===== src/rtl/div_clk_scheduler.sv =====
// Glitch-free run-time selector between divider taps; clk_out is a gated, registered copy of the chosen tap.
// Optional feature macro: DIVSEL_TIMEOUT_EN adds a per-wait-state watchdog for stuck-high taps.
module div_clk_scheduler #(
    parameter int unsigned NUM_DIV     = 5,
    parameter int unsigned SEL_W       = 3,
    parameter int unsigned DEFAULT_SEL = 0,
    parameter int unsigned GAP_CYC     = 2
`ifdef DIVSEL_TIMEOUT_EN
    ,
    parameter int unsigned TIMEOUT_CYC = 200
`endif
) (
    input  logic               clk,
    input  logic               reset,
    input  logic [NUM_DIV-1:0] div_in,
    input  logic               enable,
    input  logic               sel_req_valid,
    input  logic [SEL_W-1:0]   sel_req_idx,
    output logic               sel_req_ready,
    output logic               clk_out,
    output logic [SEL_W-1:0]   cur_sel,
    output logic               switching,
    output logic               sel_done,
    output logic               sel_err,
    output logic               sel_timeout
);

    localparam int unsigned TAP_W = 1 << SEL_W;
    localparam int unsigned GAP_W = 4;

    typedef enum logic [1:0] {
        IDLE     = 2'd0,
        WAIT_OLD = 2'd1,
        GAP      = 2'd2,
        WAIT_NEW = 2'd3
    } state_e;

    state_e             state_q, state_d;
    logic [SEL_W-1:0]   cur_sel_q, cur_sel_d;
    logic [SEL_W-1:0]   tgt_q, tgt_d;
    logic               gate_q, gate_d;
    logic [GAP_W-1:0]   gap_cnt_q, gap_cnt_d;
    logic               done_q, done_d;
    logic               err_q, err_d;
    logic               ready_q, ready_d;
    logic               sw_q, sw_d;
    logic               clk_out_q;

    // Zero-extend so any SEL_W-wide index is in range.
    logic [TAP_W-1:0]   taps;
    logic               cur_tap;
    logic               req_fire;
    logic               idx_bad;
    logic               wd_hit;
    logic               proceed;

    assign taps     = TAP_W'(div_in);
    assign cur_tap  = taps[cur_sel_q];
    assign req_fire = sel_req_valid & ready_q;
    assign idx_bad  = 32'(sel_req_idx) >= NUM_DIV;
    assign proceed  = ~cur_tap | wd_hit;

`ifdef DIVSEL_TIMEOUT_EN
    logic [7:0] wd_q, wd_d;
    logic       to_q, to_d;
    logic       in_wait;

    assign in_wait = (state_q == WAIT_OLD) || (state_q == WAIT_NEW);
    assign wd_hit  = in_wait && (wd_q >= 8'(TIMEOUT_CYC - 1));

    // Watchdog restarts on every entry to a wait state and saturates.
    always_comb begin
        wd_d = wd_q;
        to_d = 1'b0;
        if (wd_hit && cur_tap) begin
            to_d = 1'b1;
        end
        if (state_d != state_q) begin
            wd_d = '0;
        end else if (in_wait && (wd_q != 8'hFF)) begin
            wd_d = wd_q + 8'd1;
        end
    end

    always_ff @(posedge clk or posedge reset) begin
        if (reset) begin
            wd_q <= '0;
            to_q <= 1'b0;
        end else begin
            wd_q <= wd_d;
            to_q <= to_d;
        end
    end

    assign sel_timeout = to_q;
`else
    assign wd_hit      = 1'b0;
    assign sel_timeout = 1'b0;
`endif

    // Next-state and pulse logic.
    always_comb begin
        state_d   = state_q;
        cur_sel_d = cur_sel_q;
        tgt_d     = tgt_q;
        gate_d    = gate_q;
        gap_cnt_d = gap_cnt_q;
        done_d    = 1'b0;
        err_d     = 1'b0;
        unique case (state_q)
            IDLE: begin
                if (req_fire) begin
                    if (idx_bad) begin
                        err_d = 1'b1;
                    end else if (sel_req_idx == cur_sel_q) begin
                        done_d = 1'b1;
                    end else begin
                        tgt_d   = sel_req_idx;
                        state_d = WAIT_OLD;
                    end
                end
            end
            WAIT_OLD: begin
                if (proceed) begin
                    gate_d    = 1'b0;
                    cur_sel_d = tgt_q;
                    gap_cnt_d = GAP_W'(GAP_CYC - 1);
                    state_d   = GAP;
                end
            end
            GAP: begin
                if (gap_cnt_q == '0) begin
                    state_d = WAIT_NEW;
                end else begin
                    gap_cnt_d = gap_cnt_q - GAP_W'(1);
                end
            end
            WAIT_NEW: begin
                if (proceed) begin
                    gate_d  = 1'b1;
                    done_d  = 1'b1;
                    state_d = IDLE;
                end
            end
            default: state_d = IDLE;
        endcase
        ready_d = (state_d == IDLE);
        sw_d    = (state_d != IDLE);
    end

    always_ff @(posedge clk or posedge reset) begin
        if (reset) begin
            state_q   <= IDLE;
            cur_sel_q <= SEL_W'(DEFAULT_SEL);
            tgt_q     <= SEL_W'(DEFAULT_SEL);
            gate_q    <= 1'b1;
            gap_cnt_q <= '0;
            done_q    <= 1'b0;
            err_q     <= 1'b0;
            ready_q   <= 1'b1;
            sw_q      <= 1'b0;
            clk_out_q <= 1'b0;
        end else begin
            state_q   <= state_d;
            cur_sel_q <= cur_sel_d;
            tgt_q     <= tgt_d;
            gate_q    <= gate_d;
            gap_cnt_q <= gap_cnt_d;
            done_q    <= done_d;
            err_q     <= err_d;
            ready_q   <= ready_d;
            sw_q      <= sw_d;
            clk_out_q <= gate_q & enable & cur_tap;
        end
    end

    assign sel_req_ready = ready_q;
    assign clk_out       = clk_out_q;
    assign cur_sel       = cur_sel_q;
    assign switching     = sw_q;
    assign sel_done      = done_q;
    assign sel_err       = err_q;

endmodule


===== config.mk =====
export PLATFORM = ihp-sg13g2
export DESIGN_NAME = div_clk_scheduler
export DESIGN_NICKNAME = d
export VERILOG_FILES = /design/src/rtl/div_clk_scheduler.sv
export SDC_FILE = /design/constraint.sdc
export NUM_CORES = 1
export LEC_CHECK = 0
export BUFFER_PORTS_ARGS = -buffer_cell sg13g2_buf_2
export CAP_MARGIN = 40
export CORE_AREA = 18 18 81 84
export DETAILED_ROUTE_END_ITERATION = 6
export DIE_AREA = 0 0 99 102
export PLACE_DENSITY_LB_ADDON = 0.15
export SLEW_MARGIN = 0
export SYNTH_ARGS = -nofsm -noshare
export SYNTH_HDL_FRONTEND = slang
export SYNTH_SLANG_ARGS = --single-unit

===== constraint.sdc =====
create_clock -name clk -period 1.8 [get_ports clk]
set_input_delay 0.36 -clock clk [delete_from_list [all_inputs] [get_ports clk]]
set_output_delay 0.36 -clock clk [all_outputs]
set_load 0.1 [all_outputs]

==> results of run 1 <==
[Yosys cell counts (all sizes together), types with 3 or more instances]
cell and instances:
a21o 4, a21oi 4, dfrbpq 18, inv 6, mux2 9, nand2 5, nand4 3, nor2 4
nor2b 8, o21ai 4, xnor2 4
[metrics by stage]
step	hold slack, ns	instance area, um^2	setup WS, ns
after global routing	0.293	1810	0.329
final	0.268	1810	0.437
after detailed placement	0.255	1750	0.336
after floorplan	0.239	1580	0.409
after CTS	0.271	1810	0.428
after global placement	0.253	1750	0.413
[layer usage]
layer | GRT usage (%) | routed length, um
Metal3 | 6.58 | 1180
Metal2 | 9.50 | 1450
Metal5 | 0 | 0
Metal4 | 0 | 21
[layout make-up]
cell class	count	area, um^2	area share (%)
clock buffer	5	45.4	2.51
clock inverter	2	10.9	0.602
inverter	6	32.7	1.81
multi-input combinational	55	635	35.1
sequential	18	882	48.8
tie	1	7.26	0.402
timing repair buffer	22	194	10.7
[worst paths after layout]
path | start | cells past startpoint | end
worst max register to register | cur_sel[1] | 5 | gap_cnt_q[1]
worst max-delay path | cur_sel[1] | 5 | gap_cnt_q[1]
max in group asynchronous | reset | 3 | clk_out
worst min-delay path | sel_req_ready | 1 | sel_err
worst min register to register | sel_req_ready | 1 | sel_err
min in group asynchronous | reset | 2 | switching
[registers in the layout, indices dropped and copies added, names as in the netlist]
name	flops
sel_done	1
cur_sel	3
sel_err	1
sel_req_ready	1
clk_out	1
switching	1
gate_q	1
tgt_q	3
state_q	2
gap_cnt_q	4
[power by group]
group	total (mW)	switching (mW)	internal [mW]
Combinational	0.589	0.392	0.196
Clock	0.149	0.0900	0.0585
Sequential	0.818	0.0745	0.743
[logic make-up after synthesis]
family / share of synthesized area (%)
and+or+nand+nor: 16.9
DFF: 55.9
AOI/OAI and AO/OA: 9.19
muxes: 10.5
buffers and inverters: 3.45
xor gates and xnor gates: 3.68
other: 0.460
==> metrics.md, run 1 <==
| Metric | Value |
|---|---|
| Fin util | `45.1%` |
| Number of global-route vias before repair | `705` |
| Synth top area share | `55.9%` |
| Final WL | `2.66 mm` |
| CP Cell Sequence | `mux2_1 > a22oi_1 > nand4_1 > buf_1 > a21o_1` |
| Hold_buf cts | `0` |
| Crit path capture type | `register` |
| Slew headroom | `88.6%` |
| Clock transition at path regs | `0.07 ns` |
| Worst VDD drop | `3550 uV` |
| Worst-Skew Late Latency | `0.20 ns` |
| Die area | `10100 um^2` |
| Min cycle time layout | `1.36 ns` |
| CP Data Required Time | `1.89 ns` |
| Top cells by area, synth | `dfrbpq_1 56%, mux2_1 9.2%, nor2b_1 4.0%` |
| Startpoint types | `register` |
| # rows | `17` |
| Ant diodes | `0` |
| Flops & latches, synth | `18` |
| Worst-path maximum fanout | `6` |
| Largest net degree at the start of global routing | `9` |
| CTS tree | `done` |
| Routed vias/inst | `5.84` |
| Commonest non-fill, non-tap cell in the layout | `buf_2` |
| DP Wirelength | `2.05 mm` |
| Initial Utilization | `39.4%` |
| I/O Buffers | `19` |
| MaxCap Viol Count | `0` |
| Cts repair resizes | `0` |
| FILL cells | `255` |
| Synth Flop Type | `dfrbpq_1` |
| Syn nets | `94` |
| Distinct cells, synth | `23` |
| Slew Limit Fails | `0` |
| Post-Route Setup TNS | `0 ns` |
| Most frequent cells in the layout | `24 x buf_2, 18 x dfrbpq_1, 8 x inv_1, 8 x mux2_1, 7 x nor2b_1` |
| DR vias | `637` |
| Reg2reg setup slack | `0.44 ns` |
| CP delay by family, top | `simple AND/OR/NAND/NOR gates` |
| Skew final | `0.0145 ns` |
| Critical path's largest stage delay | `0.32 ns` |
| RD Place Congestion | `0.455` |
| Synth Instances | `82` |
| DRC | `0` |
| Syn Area/Cell | `19.3 um^2` |
| Worst-margin pin slew | `0.285 ns` |
| Yosys warning total | `1` |
| Root Driver | `buf_2` |
| Die Y | `102 um` |
| Leak | `143 nW` |
| Max Clock Freq | `734 MHz` |
| Synth area leader | `dfrbpq_1` |
| Routed WL per cell | `24.4 um` |
| RSZ-0062 raised after global routing | `no` |
| Max-fanout violation count | `0` |
| Crit path DAT | `1.45 ns` |
| P&R area growth vs syn | `14.5%` |
| Non-Filler Instances | `109` |
| Initial antenna violation count | `0` |
| Final #Nets | `121` |
| Pwr/cell area | `860 nW/um^2` |
| Final hold violation count | `0` |
| All-Layer GR Usage | `3.95%` |
| WP buf/inv | `1` |
| Setup violators final | `0` |
| Depth of the CTS H-tree | `2` |
| Total grt overflow | `0` |
| Initial DRC count | `46` |
| Setup Fix Bufs, Post-CTS | `0` |
| Ratio of cells with drive above 1 in the final layout | `23.9%` |
| Period utilization | `75.7%` |
| Core area | `4010 um^2` |
| Cell Area, Synth | `1580 um^2` |
| Slowest CP cell | `nand4_1` |
| Die X | `99 um` |
| Power, Total | `1.56 mW` |
| Placed Cells incl. Taps | `102` |
| CP Class | `register to register` |
| CTS Buffer Depth | `2` |
| Num CTS Buffers | `5` |
| I/O pin cnt | `21` |
| Sequential-to-total area share from yosys stat | `55.9%` |
| Final ANT Viol Nets | `0` |
| Num tapcells | `0` |
| Worst Hold Class | `register to register` |
| DR pass1 iterations | `4` |
| Clock sink count | `18` |
| Status | `finished clean` |
| First-pass GRT wire length | `4.15 mm` |
(Power assumes the default switching activity.)
==> run 2: changes to the inputs <==
--- a/config.mk
+++ b/config.mk
@@ -5,6 +5,7 @@
 export SDC_FILE = /design/constraint.sdc
 export NUM_CORES = 1
 export LEC_CHECK = 0
+export ABC_AREA = 1
 export BUFFER_PORTS_ARGS = -buffer_cell sg13g2_buf_2
 export CAP_MARGIN = 40
 export CORE_AREA = 18 18 81 84
==> constraint.sdc (replaced) <==
create_clock -name clk -period 1.2 [get_ports clk]
set_input_delay 0.24 -clock clk [delete_from_list [all_inputs] [get_ports clk]]
set_output_delay 0.24 -clock clk [all_outputs]
set_load 0.1 [all_outputs]
==> run 2 against run 1 <==
Net effect:
- die area did not move
- core utilization rose by 1.8 points
- via count rose by 8.9%
- sequential power rose by 56%
- hold slack got worse by 0.053 ns
- final cell count rose by 21%
==> metrics.md, run 2 <==
| Metric | Value |
|---|---|
| DR pass1 iterations | `4 (unchanged)` |
| Most common cell in the netlist | `dfrbpq_1` |
| Most instantiated cells after synthesis | `18 x dfrbpq_1, 16 x inv_1, 16 x nand2_1` |
| CP Data Required Time | `1.27 ns (-0.62 ns)` |
| Worst-margin pin slew | `0.234 ns (-0.0504 ns)` |
| Die area | `10100 um^2 (unchanged)` |
| I/O Buffers | `19 (unchanged)` |
| Status | `finished clean` |
| Clock power frac | `8.7% (-0.9 points)` |
| Combinational share of power | `40.1% (+2.3 points)` |
| First-pass GRT wire length | `4.61 mm (+11%)` |
| Worst-Skew Late Latency | `0.18 ns (-0.02 ns)` |
| CP Launch Point | `cur_sel[0]` |
| CTS Buffer Depth | `2 (unchanged)` |
| Die Y | `102 um (unchanged)` |
| R2R Path End | `gap_cnt_q[2]` |
| Slew headroom | `90.7% (+2.0 points)` |
| CTS tree | `done` |
| Top cells by area, synth | `dfrbpq_1 54%, nand2_1 7.1%, inv_1 5.3%` |
| Min cycle time layout | `1.07 ns (-0.291 ns)` |
| Ant diodes | `0 (unchanged)` |
| Worst VDD drop | `10000 uV (+180%)` |
| Routed vias/inst | `5.26 (-10%)` |
| Pwr/cell area | `1330 nW/um^2 (+54%)` |
| Non-Filler Cell Area, Final | `1880 um^2 (+4.0%)` |
| Root Driver | `buf_2` |
| Syn nets | `116 (+23%)` |
| Core area | `4010 um^2 (unchanged)` |
| All-Layer GR Usage | `4.28% (+0.32 points)` |
| Depth of the CTS H-tree | `2 (unchanged)` |
| Synth Flop Type | `dfrbpq_1` |
| Slew Limit Fails | `0 (unchanged)` |
| Worst Hold Class | `input port to register` |
| Total grt overflow | `0 (unchanged)` |
| DP Area | `1820 um^2 (+4.1%)` |
| Leak | `138 nW (-3.1%)` |
| Final hold violation count | `0 (unchanged)` |
| Cts repair resizes | `0 (unchanged)` |
| Final #Nets | `144 (+19%)` |
| Final WL | `2.69 mm (+1.2%)` |
| Sequential share of power | `51.2% (-1.4 points)` |
| Crit path DAT | `1.15 ns (-0.30 ns)` |
| Critical R2R Launch | `cur_sel[0]` |
| Flops & latches, synth | `18 (unchanged)` |
| Reg2reg setup slack | `0.13 ns (-0.31 ns)` |
| Ratio of cells with drive above 1 in the final layout | `29.5% (+5.7 points)` |
| Psw | `0.955 mW (+72%)` |
| Syn Area/Cell | `15.8 um^2 (-18%)` |
| Initial Utilization | `40.9% (+1.5 points)` |
| FILL cells | `260 (+2.0%)` |
| DR vias | `694 (+8.9%)` |
| I/O pin cnt | `21 (unchanged)` |
| Crit path capture type | `register` |
| Largest register by flop count | `gap_cnt_q` |
| DRC | `0 (unchanged)` |
| Num CTS Buffers | `5 (unchanged)` |
| Synth area leader | `dfrbpq_1` |
| CP endpoint | `gap_cnt_q[2]` |
| # rows | `17 (unchanged)` |
| Distinct cells, synth | `22 (-4.3%)` |
| CP Class | `register to register` |
| RD Place Congestion | `0.451 (-0.73%)` |
| Most frequent cells in the layout | `24 x buf_2, 18 x inv_1, 16 x nand2_1, 16 x dfrbpq_1, 8 x nand3_1` |
| Setup Fix Bufs, Post-CTS | `0 (unchanged)` |
| Worst-path maximum fanout | `6 (unchanged)` |
| Max Clock Freq | `933 MHz (+27%)` |
| Setup violators final | `0 (unchanged)` |
| Synth Instances | `104 (+27%)` |
| Startpoint types | `register` |
| Hold_buf cts | `0 (unchanged)` |
| Die X | `99 um (unchanged)` |
| Initial DRC count | `41 (-11%)` |
| Synth top area share | `53.8% (-2.1 points)` |
| Largest net degree at the start of global routing | `9 (unchanged)` |
| P&R area growth vs syn | `14.6%` |
| P_int | `1.54 mW (+54%)` |
| Initial antenna violation count | `0 (unchanged)` |
| Max reg flops | `4 (unchanged)` |
| Switching Share | `38.3% (+2.5 points)` |
| Commonest non-fill, non-tap cell in the layout | `buf_2` |
| DP Wirelength | `2.23 mm (+8.9%)` |
| Clock transition at path regs | `0.06 ns (about the same)` |
| Post-Route Setup TNS | `0 ns (unchanged)` |
| Routed WL per cell | `20.4 um (-16%)` |
| Clock sink count | `18 (unchanged)` |
| Cell Area, Synth | `1640 um^2 (+3.9%)` |
| RSZ-0062 raised after global routing | `no` |
| Period utilization | `89.3% (+14 points)` |
| MaxCap Viol Count | `0 (unchanged)` |
| Final ANT Viol Nets | `0 (unchanged)` |
| Num tapcells | `0 (unchanged)` |
| Number of global-route vias before repair | `754 (+7.0%)` |
| Sequential-to-total area share from yosys stat | `53.8% (-2.1 points)` |
| FF-to-FF path depth | `10 (+5)` |
| Yosys warning total | `1 (unchanged)` |
| Skew final | `0.00447 ns (-0.0100 ns)` |
| Max-fanout violation count | `0 (unchanged)` |
run 2: changes by cell type after synthesis, moves of 2 or more:
cell / previous run / this run
a21o_1: 4 / 0
a22oi_1: 2 / 0
inv_1: 6 / 16
mux2_1: 8 / 0
nand2_1: 5 / 16
nand2_2: 0 / 4
nand2b_1: 0 / 4
nand3_1: 1 / 8
nor2_2: 0 / 6
nor2b_1: 7 / 3
o21ai_1: 4 / 6
or3_1: 2 / 0
run 2: area by class of cell:
| type | count | area (um^2) | share of cell area (%) |
|---|---|---|---|
| Clock buffer | 5 | 45.4 | 2.41 |
| Clock inverter | 2 | 10.9 | 0.579 |
| Inverter | 17 | 98.0 | 5.21 |
| Multi-Input combinational cell | 66 | 631 | 33.6 |
| Sequential cell | 18 | 885 | 47.1 |
| Tie cell | 1 | 7.26 | 0.386 |
| Timing Repair Buffer | 23 | 201 | 10.7 |
run 2: critical path, stage by stage, from the launching register on:
cell and delay [ns]:
dfrbpq_2 0.24, nor2_2 0.04, nor2b_1 0.06, nand2_1 0.06, nand2_2 0.05, nand2_2 0.06
nand4_1 0.05, buf_1 0.16, nand2_1 0.13, nand2_1 0.06, nand2_1 0.05
run 2: stage by stage:
step	std cells	worst slack (ns)	utilization, %	power (mW)	hold slack (ns)
floorplan	104	0.0163	-	2.09	0.278
global placement	125	0.103	45.5	2.29	0.292
detailed placement	125	0.0681	45.5	2.30	0.288
CTS	132	0.114	46.9	2.51	0.211
global route	132	0.00295	46.9	2.65	0.207
finish	132	0.128	46.9	2.49	0.215
run 2: worst min path at each step:
stage,from,to,slack (ns),depth (start not counted)
6_report,enable,clk_out,0.21,2
5_1_grt,enable,clk_out,0.21,2
4_1_cts,enable,clk_out,0.21,2
3_5_place_dp,tgt_q[2],cur_sel[2],0.29,2
3_3_place_gp,tgt_q[2],cur_sel[2],0.29,2
2_1_floorplan,tgt_q[0],cur_sel[0],0.28,2
run 2: power groups by stage:
| stage | clock [mW] | sequential [mW] | combinational, mW |
|---|---|---|---|
| 2_1_floorplan | 0 | 1.57 | 0.518 |
| 3_3_place_gp | 0 | 1.29 | 0.993 |
| 3_5_place_dp | 0 | 1.29 | 1.01 |
| 4_1_cts | 0.223 | 1.28 | 1.01 |
| 5_1_grt | 0.246 | 1.30 | 1.10 |
| 6_report | 0.216 | 1.28 | 1.00 |
run 2: cells by family (layout without fill, tap and decap cells):
logic type	Yosys count	in the layout	share of synthesized area, %
simple gates	50	50	27.7
buf+inv	19	47	7.30
flops	18	18	53.8
compound gates	11	11	6.42
xor+xnor	5	5	4.42
other cells	1	1	0.442
run 2: layer usage:
| layer | routed length, um | global-route usage, % | up-vias |
|---|---|---|---|
| Metal5 | 0 | 0 | - |
| Metal4 | 21 | 0 | 0 |
| Metal3 | 1090 | 6.21 | 7 |
| Metal2 | 1580 | 11.4 | 293 |
| Metal1 | - | - | 394 |
